File: src/rtl/spike_train_generator.sv
// spike_train_generator: multi-channel gamma-wave spike generator with double-buffered spike times.
// Optional SPIKE_COUNT_EN adds spike_count, the number of channels that fired in the last wave.
module spike_train_generator #(
    parameter int NUM_CH     = 8,
    parameter int TIME_W     = 4,
    parameter int GAMMA_LEN  = 16,
    parameter int PULSE_MODE = 0
) (
    input  logic                     clk,
    input  logic                     rst,
    input  logic                     load_valid,
    output logic                     load_ready,
    input  logic [NUM_CH*TIME_W-1:0] load_times,
    input  logic [NUM_CH-1:0]        load_inhibit,
    input  logic                     start,
    output logic                     busy,
    output logic [TIME_W-1:0]        time_val,
    output logic [NUM_CH-1:0]        spike_out,
    output logic                     gamma_done
`ifdef SPIKE_COUNT_EN
    ,
    output logic [$clog2(NUM_CH+1)-1:0] spike_count
`endif
);
    typedef enum logic {IDLE, RUN} state_t;
    localparam logic [TIME_W:0]   G_LEN     = (TIME_W+1)'(GAMMA_LEN);
    localparam logic [TIME_W-1:0] LAST_SLOT = TIME_W'(GAMMA_LEN - 1);
    state_t                     state, state_nxt;
    logic                       shadow_valid, last, copy, accept;
    logic [NUM_CH*TIME_W-1:0]   shadow_t, act_t, act_t_nxt;
    logic [NUM_CH-1:0]          shadow_inh, act_inh, act_inh_nxt, spike_nxt;
    logic [TIME_W-1:0]          time_nxt;

    function automatic logic [NUM_CH-1:0] spikes(input logic [NUM_CH*TIME_W-1:0] t,
                                                 input logic [NUM_CH-1:0] inh,
                                                 input logic [TIME_W-1:0] tv);
        logic [NUM_CH-1:0] s;
        logic [TIME_W-1:0] ti;
        s = '0;
        for (int i = 0; i < NUM_CH; i++) begin
            ti = t[i*TIME_W +: TIME_W];
            s[i] = !inh[i] && ({1'b0, ti} < G_LEN) && ((PULSE_MODE != 0) ? (tv == ti) : (tv >= ti));
        end
        return s;
    endfunction

    assign load_ready = !shadow_valid;
    assign busy       = (state == RUN);

    // A load accepted this cycle lands in the shadow after the copy decision, so it cannot feed it.
    always_comb begin
        accept      = load_valid && !shadow_valid;
        last        = (state == RUN) && (time_val == LAST_SLOT);
        copy        = shadow_valid && (((state == IDLE) && start) || last);
        state_nxt   = copy ? RUN : (last ? IDLE : state);
        time_nxt    = ((state == RUN) && !last) ? time_val + TIME_W'(1) : '0;
        act_t_nxt   = copy ? shadow_t : act_t;
        act_inh_nxt = copy ? shadow_inh : act_inh;
        spike_nxt   = (state_nxt == RUN) ? spikes(act_t_nxt, act_inh_nxt, time_nxt) : '0;
    end

    always_ff @(posedge clk) begin
        if (rst) begin
            state        <= IDLE;
            shadow_valid <= 1'b0;
            shadow_t     <= '0;
            shadow_inh   <= '0;
            act_t        <= '0;
            act_inh      <= '0;
            time_val     <= '0;
            spike_out    <= '0;
            gamma_done   <= 1'b0;
        end else begin
            state        <= state_nxt;
            shadow_valid <= accept || (shadow_valid && !copy);
            if (accept) begin
                shadow_t   <= load_times;
                shadow_inh <= load_inhibit;
            end
            act_t        <= act_t_nxt;
            act_inh      <= act_inh_nxt;
            time_val     <= time_nxt;
            spike_out    <= spike_nxt;
            gamma_done   <= last;
        end
    end

`ifdef SPIKE_COUNT_EN
    localparam int CW = $clog2(NUM_CH + 1);
    logic [NUM_CH-1:0] seen, seen_all;
    logic [CW-1:0]     cnt;

    // seen_all folds in the final slot's spikes, which are still only in spike_out.
    always_comb begin
        seen_all = seen | spike_out;
        cnt = '0;
        for (int i = 0; i < NUM_CH; i++) cnt = cnt + CW'(seen_all[i]);
    end

    always_ff @(posedge clk) begin
        if (rst) begin
            seen        <= '0;
            spike_count <= '0;
        end else begin
            seen        <= last ? '0 : seen_all;
            spike_count <= last ? cnt : spike_count;
        end
    end
`endif
endmodule

File: config.mk
export PLATFORM = ihp-sg13g2
export DESIGN_NAME = spike_train_generator
export DESIGN_NICKNAME = d
export VERILOG_FILES = /design/src/rtl/spike_train_generator.sv
export SDC_FILE = /design/constraint.sdc
export NUM_CORES = 1
export LEC_CHECK = 0
export BUFFER_PORTS_ARGS = -buffer_cell sg13g2_buf_2
export CORE_MARGIN = 22
export CORE_UTILIZATION = 55
export DETAILED_ROUTE_END_ITERATION = 8
export PLACE_DENSITY_LB_ADDON = 0.15
export SYNTH_ARGS = -nofsm -noshare
export SYNTH_HDL_FRONTEND = slang
export SYNTH_SLANG_ARGS = --single-unit
export TNS_END_PERCENT = 10
File: constraint.sdc
create_clock -name clk -period 1.7 [get_ports clk]
set_input_delay 0.085 -clock clk [delete_from_list [all_inputs] [get_ports clk]]
set_output_delay 0.085 -clock clk [all_outputs]
set_load 0.05 [all_outputs]
**Word level (Yosys, flattened, before mapping)**

Cells that the tools add are included.

- Register bits after elaboration: 95
- Input bits: 44
- Word-level logic and storage cells: 54

- Add/subtract/negate cells: 1
- $lt $le $gt $ge: 8
- Equal/unequal tests: 1
- Muxes and demuxes: 5
- Bitwise gates (word level): 2
- Reduce and logical (&&, ||, !) cells: 28

Operator list:

| operator | number |
|---|---|
| $ge A4 B4 Y1 | 8 |
| $mux W32 | 1 |
| $logic_and A1 B1 Y1 | 14 |
| $logic_not A1 Y1 | 11 |
| $mux W8 | 1 |
| $add A4 B1 Y4 const B | 1 |
| $eq A4 B4 Y1 const B | 1 |
| $mux W4 | 1 |
| $logic_or A1 B1 Y1 | 2 |
| $mux W1 | 2 |
| $not A1 Y1 | 2 |
| $reduce_or A2 Y1 | 1 |

**Longest topological paths before layout**

Gate-level depths: netlist of run 1.

- Depth in word-level cells: 7
- Depth in mapped cells: 10
- Depth with buffers taken out: 6

**Worst setup path after synthesis of run 1**

Ideal clock, no wire load.

- Path kind: register -> register
- Start: register state (netlist: busy)
- End: register spike_out[6]
- Data arrival time: 1.298 ns
- Required time: 1.564 ns
- Path slack: 0.266 ns
- Cell stages (with the launch flop): 10
- Path buffers: 3
- Cells stage by stage: dfrbpq_1 buf_8 o21ai_1 buf_4 a21o_1 buf_8 mux2_1 a221oi_1 a221oi_1 nor4_2

- Longest elaborated chain between the ends: 7
- Elaborated cells between the ends (all ways): 17

Ends and longest elaborated chain:

| what | line | text |
|---|---|---|
| start, declared | 28 | `state_t state, state_nxt;` |
| start signal, assigned | 74 | `state <= state_nxt;` |
| $not A1 Y1 | 54 | `copy = shadow_valid && (((state == IDLE) && start) \|\| last);` |
| $logic_and A1 B1 Y1 | 54 |  |
| $logic_or A1 B1 Y1 | 54 |  |
| $logic_and A1 B1 Y1 | 54 |  |
| $mux W32 (tied with other cells) | 57 | `act_t_nxt = copy ? shadow_t : act_t;` |
| $ge A4 B4 Y1 (tied with other cells) | 42 | `s[i] = !inh[i] && ({1'b0, ti} < G_LEN) && ((PULSE_MODE != 0) ? (tv == ti) : (tv >= ti));` |
| $logic_and A1 B1 Y1 / $reduce_or A2 Y1 (equally long branches) | -- |  |
| end signal, assigned | 83 | `spike_out <= spike_nxt;` |
| end, declared | 18 | `output logic [NUM_CH-1:0] spike_out,` |

Several ways; a longest one is shown, not always the timed one.
A chain may end at the register's enable or synchronous reset.

**Worst setup path after layout of run 1**

- Start: register shadow_valid
- End: register shadow_t[4]

- Longest elaborated chain between the ends: 2

Ends and longest elaborated chain:

| what | line | text |
|---|---|---|
| start, declared | 29 | `logic shadow_valid, last, copy, accept;` |
| start signal, assigned | 75 | `shadow_valid <= accept \|\| (shadow_valid && !copy);` |
| $logic_not A1 Y1 | 52 | `accept = load_valid && !shadow_valid;` |
| $logic_and A1 B1 Y1 | 52 |  |
| end signal, assigned | 77 | `shadow_t <= load_times;` |
| end, declared | 30 | `logic [NUM_CH*TIME_W-1:0] shadow_t, act_t, act_t_nxt;` |

No other way between the ends.

==> results of run 1 <==
-- cell families after synthesis --
group | after synthesis
AOI/OAI and AO/OA | 128
buffers and inverters | 54
other | 1
xor gates and xnor gates | 3
and+or+nand+nor | 223
muxes | 19
DFF | 95
-- sequential cells by signal, summed over array words and instances (netlist names) --
register / flops
shadow_inh: 8
act_t: 32
spike_out: 8
busy: 1
time_val: 4
shadow_t: 32
gamma_done: 1
act_inh: 8
shadow_valid: 1
-- cells in the final DEF (no fill, tap or decap), types with 2 or more instances in the layout --
cell           instances
buf_8                 16
buf_1                 51
nor2b_1               19
nand3b_1               3
nor3_1                 7
mux2_1                18
xnor2_1                3
a21oi_1               71
buf_2                 64
nand3_1               15
o21ai_1               30
dfrbpq_1              95
or4_1                  5
nand2b_1               6
or3_1                  5
a221oi_1              14
nor2_1                21
and2_1                 6
a22oi_1               11
dlygate4sd3_1         42
or2_1                  5
tiehi                 95
a21o_1                 2
inv_1                 12
nand2_1              128
-- critical path, stage by stage (launching register included) --
cell and delay, ps:
dfrbpq_1 200, nor2b_1 340, buf_2 210, buf_2 120, nand2_1 80, a21oi_1 80
dlygate4sd3_1 380
-- path summary, 6_finish.rpt --
check | startpoint | slack, ps | cells after the start | to
setup / recovery | shadow_valid | 170 | 6 | shadow_t[4]
hold / removal | load_times[23] | 290 | 4 | shadow_t[23]
setup reg to reg | shadow_valid | 170 | 6 | shadow_t[4]
hold reg to reg | shadow_t[23] | 300 | 2 | shadow_t[23]
-- power by group --
group	switching (mW)	internal (mW)
logic	0.254	0.193
registers	0.0391	3.14
clock network	0.557	0.712
total	0.850	4.04
-- layer usage --
layer	wire (um)	global-route usage [%]
Metal2	9271	21.69
Metal3	7591	13.18
Metal4	543	0.04745
Metal5	6	0
-- stage by stage --
| step | area, um2 | setup slack, ps | cells | power [mW] |
|---|---|---|---|---|
| floorplan | 9321 | 265.7 | 617 | 3.471 |
| global placement | 9836 | 292.7 | 689 | 3.581 |
| detailed placement | 9836 | 213.2 | 689 | 3.591 |
| CTS | 10920 | 196.4 | 749 | 4.904 |
| global route | 10920 | 52.60 | 749 | 5.035 |
| finish | 10920 | 167.9 | 749 | 4.892 |
-- cell type report --
cell class	count	area, um2	area share, %
clock buffer	17	391.9	3.589
clock inverter	1	5.443	0.04985
inverter	11	59.88	0.5484
multi-input combinational	373	3482	31.89
sequential	95	4654	42.62
tie	95	689.5	6.314
timing repair buffer	157	1637	14.99
==> reports/qor.csv, run 1 <==
stage;metric;value;unit
timing;slew-limit-headroom;83.58;%
timing;tightest_slew;411.6;ps
cells_and_area;antenna_cells;0;
clocking;htreeDepth;4;
clocking;worstSkewPairLatency;340;ps
grt;grt_max_degree;17;
flow_run;cap_viol_max_count;0;
critical_path;crit_type;flip-flop to flip-flop;
cells_and_area;fillers;696;
clocking;cts_resized;0;
floorplanning;die_h;169.3;um
critical_path;critPathMaxFanout;7;
outcome;status;complete, but fails checks;
routing;first_pass_iters;4;
cells_and_area;fin_util;72.33;%
synth;synth.area.top_cells;dfrbpq_1 (54%), nand2_1 (11%), a21oi_1 (7.5%);
clocking;holdBufCountCts;42;
routing;route.detailed.wl_per_inst;23.25;um
floorplanning;core-area;15100;um2
timing;fin_setup_tns;0;ps
timing;drv_fanout;1;
routing;drt_iter0_markers;236;
clocking;cts_setup_buffers;0;
floorplanning;ios;59;
floorplanning;num_rows;32;
timing;period_minus_slack;1532;ps
synth;synthesis.area;8638;um2
timing;slew_violations;0;
timing;hold_viol_final;0;
floorplanning;tap_cells;0;
timing;grt_setup_unrepaired;no;
synth;ys_seq_area_share;53.88;%
min_path;hold_class;input pin to flip-flop;
cells_and_area;num-nets-final;794;
power_and_ir_drop;p_per_area;448.0;nW/um2
synth;yosysWarnings;1;
timing;setup_viol;0;
floorplanning;dieWidth;169.3;um
cells_and_area;drive_gt1_share;11.08;%
cells_and_area;area_delta_synth_final;26.40;%
synth;synthFlopType;dfrbpq_1;
grt;grt.total_usage;8.480;%
power_and_ir_drop;total_leakage_power;324.7;nW
outcome;violations;fanout limit;
floorplanning;initial_utilization;57.22;%
timing;max_freq;652.7;MHz
synth;synthXorXnorAreaFrac;0.5041;%
clocking;cts_tree;done;
clocking;ctsRootBufferMaster;buf_4;
synth;synthSimpleGateAreaFrac;21.15;%
place;dpl.hpwl;13360;um
clocking;numClockSinks;95;
synth;synth_top_area_share;53.88;%
grt;antenna_found_initial;0;
synth;synth.distinct_cells;30;
place;numPortBuffers;58;
routing;routed_wl;17410;um
synth;synth_compound_area_share;14.64;%
routing;ant_nets;0;
critical_path;end_kind;flip-flop;
grt;grt_pass1_wl;28000;um
critical_path;required;1920;ps
timing;fin_crit_sh;90.12;%
place;gp_congestion;0.5134;
synth;yosys.area.top_type;dfrbpq_1;
clocking;cts.reportedPaths.clkPinSlew;40;ps
grt;grt-ovfl-total;0;
synth;syn_avg_cell_area;16.52;um2
grt;grt_pass1_vias;4265;
timing;hold_ws;294.1;ps
routing;drc_errors;0;
synth;synth_common_cells;nand2_1 (128), dfrbpq_1 (95), a21oi_1 (71);
timing;skew;5.070;ps
critical_path;arrival;1750;ps
synth;synth_comb_area_leader;simple AND/OR/NAND/NOR gates;
clocking;cts_buffer_depth;2;
critical_path;critPathLaunchType;flip-flop;
synth;post-synth-top-count-cell;nand2_1;
floorplanning;die-area;28670;um2
synth;synth_seq_cells;95;
clocking;cts_buffers;17;
power_and_ir_drop;peakVddDrop;0.006829;V
synth;synth_cells;523;
routing;vias;4175;
synth;synthMuxAreaShare;4.012;%
routing;vias_per_cell;5.574;
No activity file was read; power rests on OpenSTA's default activity.
==> inputs of run 2 (changes only) <==
- CORE_UTILIZATION: 55 -> 58
- REMOVE_ABC_BUFFERS: unset -> 1
==> run 2 against run 1 <==
Compared with the run above:
- the flow still finishes with violations (fanout limit)
- core utilization grew 1.9 points
- wire length shrank 4.9%
- critical path depth grew 2
- sequential share of layout area shrank 0.11 points
- fmax grew 1.0%
- clock power is essentially flat
- global-route usage shrank 0.13 points
- worst hold slack lost 190 ps
- power shrank 0.38%
- sequential power is essentially flat
- via count is essentially flat
- critical endpoint is now spike_out[1]
- largest power group unchanged
==> reports/qor.csv, run 2 (synthesis results as in run 1) <==
stage;metric;value;unit
floorplanning;tap_cells;0;
grt;antenna_found_initial;0;
floorplanning;ios;59;
cells_and_area;fin_util;74.24;%
critical_path;cp_cell_sequence;nand4_1 -> a21o_1 -> buf_4 -> buf_2 -> mux2_1 -> a221oi_1 -> a22oi_1 -> nand2_1;
grt;grt.total_usage;8.354;%
floorplanning;die_h;166.0;um
timing;skew;3.632;ps
routing;first_pass_iters;4;
cells_and_area;fillers;653;
routing;vias;4179;
clocking;cts_resized;0;
timing;fin_crit_sh;89.19;%
place;numPortBuffers;58;
cells_and_area;final_common_cell;nand2_1;
outcome;status;complete, but fails checks;
flow_run;cap_viol_max_count;0;
cells_and_area;area_delta_synth_final;26.74;%
routing;drt_iter0_markers;206;
clocking;worstSkewPairLatency;340;ps
clocking;cts.reportedPaths.clkPinSlew;40;ps
floorplanning;initial_utilization;58.58;%
timing;setup_viol;0;
timing;hold_viol_final;0;
cells_and_area;antenna_cells;0;
cells_and_area;multi_input_area;3482;um2
floorplanning;die-area;27570;um2
cells_and_area;num-nets-final;795;
timing;max_freq;659.5;MHz
critical_path;required;1920;ps
timing;grt_setup_unrepaired;no;
timing;hold_ws;107.1;ps
cells_and_area;regArea;4654;um2
clocking;cts_buffer_depth;2;
place;dpl.hpwl;12610;um
routing;vias_per_cell;5.572;
grt;grt_pass1_vias;4278;
place;dp_slack;222.4;ps
cells_and_area;final-instance-count-excl-fill;750;
routing;drc_errors;0;
floorplanning;dieWidth;166.0;um
place;gp_congestion;0.5042;
critical_path;crit_family;compound AO/OA/AOI/OAI gates;
floorplanning;num_rows;32;
critical_path;end_kind;flip-flop;
outcome;violations;fanout limit;
critical_path;arrival;1740;ps
power_and_ir_drop;peakVddDrop;0.01204;V
routing;route.detailed.wl_per_inst;22.07;um
timing;tightest_slew;346.0;ps
critical_path;crit_buf_inv;2;
grt;grt_max_degree;17;
cells_and_area;reg_top3;act_t: 32 flops, shadow_t: 32 flops;
clocking;htreeDepth;4;
min_path;hold_class;input pin to flip-flop;
floorplanning;core-area;14750;um2
grt;grt-ovfl-total;0;
cells_and_area;drive_gt1_share;11.47;%
critical_path;critPathMaxFanout;8;
power_and_ir_drop;p_per_area;445.1;nW/um2
routing;ant_nets;0;
critical_path;critPathLaunchType;flip-flop;
clocking;cts_tree;done;
critical_path;slowest_stage;dfrbpq_1;
power_and_ir_drop;p_total;4.873;mW
timing;period_minus_slack;1516;ps
clocking;ctsRootBufferMaster;buf_4;
critical_path;crit_type;flip-flop to flip-flop;
power_and_ir_drop;total_leakage_power;304.2;nW
place;dp_cells;691;
routing;routed_wl;16550;um
clocking;numClockSinks;95;
cells_and_area;mostFrequentLayoutCells;nand2_1 (128), dfrbpq_1 (95), tiehi (95);
timing;slew-limit-headroom;86.20;%
timing;fin_ws;183.7;ps
clocking;cts_buffers;17;
timing;drv_fanout;1;
critical_path;critPathMaxStageDelay;250;ps
timing;slew_violations;0;
clocking;cts_setup_buffers;0;
grt;grt_pass1_wl;26770;um
==> run 2: changes by cell type in the layout (fill, tap and decap cells not counted), sizes merged <==
cell         previous run  this run
buf                   132       134
dlygate4sd3            42        41
==> run 2: through the flow <==
stage	setup TNS, ps	cell area, um2
floorplan	-4306	8885
global placement	0	9881
detailed placement	0	9881
CTS	0	10950
global route	0	10950
finish	0	10950
==> run 2: path summary, 6_finish.rpt <==
| path | slack (ps) | cells past startpoint | from | end |
|---|---|---|---|---|
| max | 180 | 8 | time_val[1] | spike_out[1] |
| min | 110 | 3 | rst | act_t[23] |
| max reg2reg | 180 | 8 | time_val[1] | spike_out[1] |
| min reg2reg | 300 | 2 | shadow_inh[2] | shadow_inh[2] |
==> run 2: cell type report <==
type	count	area share, %
Multi-Input combinational cell	373	31.80
Timing Repair Buffer	158	15.21
Sequential cell	95	42.51
Tie cell	95	6.298
Clock buffer	17	3.580
Clock inverter	1	0.04972
Inverter	11	0.5469
==> run 2: repair_timing <==
| action | in CTS | in global routing |
|---|---|---|
| hold buffers | 41 | 0 |
| endpoints found under the hold margin | 41 | 0 |
| endpoints found under the setup margin | 0 | 0 |
==> run 2: where the power goes <==
| part | total [mW] | switching, mW | internal (mW) |
|---|---|---|---|
| clock network | 1.25 | 0.537 | 0.712 |
| registers | 3.18 | 0.0383 | 3.14 |
| logic | 0.448 | 0.251 | 0.197 |
==> run 2: layer usage <==
metal	vias up	track usage, %	wire length (um)
Metal3	108	11.80	6533
Metal5	-	0	14
Metal1	2211	-	-
Metal2	1858	22.29	9295
Metal4	2	0.7002	710
==> run 2: worst min-delay path: cells and delay by family <==
kind	cells	cell delay, ps
AND/OR/NAND/NOR	1	50
buffers and inverters	2	270
==> inputs of run 3 (changes only) <==
- ABC_AREA: unset -> 1
==> run 3 against run 2 <==
Compared with the run above:
- the run still ends with fanout limit unresolved
- global-route usage fell by 0.51 points
- setup slack got worse by 31 ps
- non-clock buffer count fell by 9
- fmax fell by 2.0%
- register-to-register slack got worse by 30 ps
- clock power barely moved
- design area fell by 3.4%
- combinational power rose by 11%
- area after synthesis fell by 3.6%
- sequential cell count did not move
- critical endpoint is now spike_out[5]
- largest cell class unchanged
- largest power group unchanged
==> reports/qor.csv, run 3 <==
stage;metric;value;unit
timing;hold_viol_final;0;
synth;synth_common_cells;dfrbpq_1 (95), o21ai_1 (78), inv_1 (68);
clocking;cts_tree;done;
power_and_ir_drop;pwr-share-clk;24.7;%
power_and_ir_drop;peakVddDrop;0.007168;V
timing;grt_setup_unrepaired;no;
routing;metal2_length;8457;um
routing;drt_iter0_markers;159;
routing;route.detailed.wl_per_inst;19.42;um
place;dpl.hpwl;11120;um
timing;drv_fanout;1;
cells_and_area;drive_gt1_share;12.61;%
grt;grt-ovfl-total;0;
routing;vias;3781;
floorplanning;core-area;14010;um2
synth;synth_cells;533;
min_path;hold_class;input pin to flip-flop;
routing;wl_metal3;6005;um
floorplanning;die_h;163.8;um
timing;tightest_slew;213.2;ps
routing;wl_metal4;318;um
flow_run;cap_viol_max_count;0;
grt;grt_pass1_wl;23880;um
power_and_ir_drop;comb_power_share;10.0;%
floorplanning;ios;59;
clocking;ctsRootBufferMaster;buf_4;
critical_path;crit_type;flip-flop to flip-flop;
synth;synth_seq_cells;95;
timing;fin_ws;152.6;ps
floorplanning;dieWidth;163.8;um
timing;slew-limit-headroom;91.50;%
outcome;status;complete, but fails checks;
outcome;violations;fanout limit;
floorplanning;initial_utilization;59.46;%
timing;setup_viol;0;
clocking;cts_buffer_depth;2;
timing;period_minus_slack;1547;ps
routing;vias_per_cell;4.968;
grt;grt_max_degree;17;
synth;yosys.area.top_type;dfrbpq_1;
synth;synth.distinct_cells;24;
synth;synthFlopType;dfrbpq_1;
synth;syn_avg_cell_area;15.62;um2
critical_path;crit_buf_inv;3;
grt;antenna_found_initial;0;
cells_and_area;mostFrequentLayoutCells;dfrbpq_1 (95), tiehi (95), o21ai_1 (78);
cells_and_area;num-nets-final;806;
power_and_ir_drop;total_leakage_power;278.9;nW
routing;drc_errors;0;
floorplanning;tap_cells;0;
cells_and_area;fillers;647;
clocking;cts_buffers;17;
power_and_ir_drop;intPower;4.119;mW
cells_and_area;area_delta_synth_final;27.02;%
timing;slew_violations;0;
timing;hold_ws;174.8;ps
critical_path;critPathLaunchType;flip-flop;
place;gp_congestion;0.4890;
timing;skew;4.982;ps
cells_and_area;reg_top3;act_t: 32 flops, shadow_t: 32 flops;
power_and_ir_drop;p_total;4.968;mW
routing;first_pass_iters;4;
grt;grt.total_usage;7.840;%
clocking;worstSkewPairLatency;340;ps
floorplanning;num_rows;31;
synth;post-synth-top-count-cell;dfrbpq_1;
synth;synthesis.area;8328;um2
timing;fin_crit_sh;91.02;%
power_and_ir_drop;p_per_area;469.7;nW/um2
routing;ant_nets;0;
synth;synth.area.top_cells;dfrbpq_1 (56%), o21ai_1 (8.5%), nand2_1 (5.8%);
synth;ys_seq_area_share;55.88;%
cells_and_area;final-instance-count-excl-fill;761;
synth;synth_top_area_share;55.88;%
critical_path;cp_cell_sequence;nand2_2 -> nor2b_2 -> nand2_2 -> nand2_2 -> nand2_2 -> buf_4 -> buf_8 -> buf_2 -> o21ai_1 -> nor2_1 -> nor2_1 -> nor2_1 -> nor2b_1 -> nor2_1;
critical_path;crit_family;simple AND/OR/NAND/NOR gates;
critical_path;required;1920;ps
clocking;numClockSinks;95;
floorplanning;die-area;26840;um2
clocking;cts.reportedPaths.clkPinSlew;40;ps
power_and_ir_drop;switching_power;0.8491;mW
critical_path;end_kind;flip-flop;
timing;max_freq;646.3;MHz
critical_path;arrival;1770;ps
critical_path;critPathMaxFanout;8;
grt;grt_pass1_vias;3952;
power_and_ir_drop;power.share.switching;17.09;%
critical_path;critPathMaxStageDelay;230;ps
place;dp_slack;139.6;ps
cells_and_area;antenna_cells;0;
place;numPortBuffers;58;
synth;yosysWarnings;1;
routing;routed_wl;14780;um
clocking;htreeDepth;4;
power_and_ir_drop;seqPwrFrac;65.3;%
place;dp_cells;698;
cells_and_area;fin_util;75.53;%
critical_path;slowest_stage;dfrbpq_1;
run 3: changes by cell type in the layout (fill, tap and decap cells not counted), sizes merged, moves of 8 or more:
cell,before,now
a21oi,71,54
a221oi,14,0
a22oi,11,0
and2,6,15
buf,134,124
inv,12,71
mux2,19,0
nand2,128,70
nand2b,6,25
nor2,21,62
nor2b,19,11
o21ai,30,78
run 3: metrics by stage:
step,cell area (um2),TNS (ps)
global placement,9460,0
finish,10580,0
CTS,10540,0
floorplan,8569,-26540
detailed placement,9460,0
global route,10580,0
run 3: timing repair:
item,4_1_cts,5_1_grt
hold buffers,42,0
resized for setup,0,1
hold endpoints to repair,44,0
endpoints found under the setup margin,0,5
setup buffers,0,3
run 3: area by class of cell:
cell class | count | area [um2] | share of cell area, %
tie | 95 | 689.5 | 6.518
sequential | 95 | 4654 | 44.00
timing repair buffer | 149 | 1606 | 15.18
multi-input combinational | 334 | 2847 | 26.91
inverter | 70 | 384.7 | 3.636
clock buffer | 17 | 391.9 | 3.705
clock inverter | 1 | 5.443 | 0.05146
run 3: worst paths after layout:
kind | from | endpoint | slack [ps] | cells after the start
max | time_val[0] | spike_out[5] | 150 | 14
min | start | act_t[9] | 170 | 5
max reg2reg | time_val[0] | spike_out[5] | 150 | 14
min reg2reg | act_t[2] | act_t[2] | 300 | 2
run 3: cell families after synthesis:
family | count (synthesis) | share of synthesized area [%]
AO/OA/AOI/OAI | 132 | 14.51
flip-flops | 95 | 55.88
other | 1 | 0.08715
AND/OR/NAND/NOR | 202 | 19.61
buffers and inverters | 103 | 9.913
run 3: worst min-delay path, stage by stage:
cell and delay (ps):
buf_2 60, inv_1 50, a21oi_2 110, nand3_1 80, a21oi_1 80
run 3: power by group through the flow:
stage | combinational (mW) | clock [mW] | sequential [mW]
finish | 0.496 | 1.23 | 3.24
global route | 0.554 | 1.34 | 3.25
CTS | 0.484 | 1.26 | 3.24
detailed placement | 0.424 | 0 | 3.28
global placement | 0.412 | 0 | 3.27
floorplan | 0.249 | 0 | 3.29
run 3: layer usage:
metal | part of all wire, % | GRT usage [%] | vias to the layer above
Metal4 | 2.2 | 0.1032 | 0
Metal5 | 0 | 0 | -
Metal1 | - | - | 2113
Metal3 | 41 | 12.04 | 49
Metal2 | 57 | 20.19 | 1619
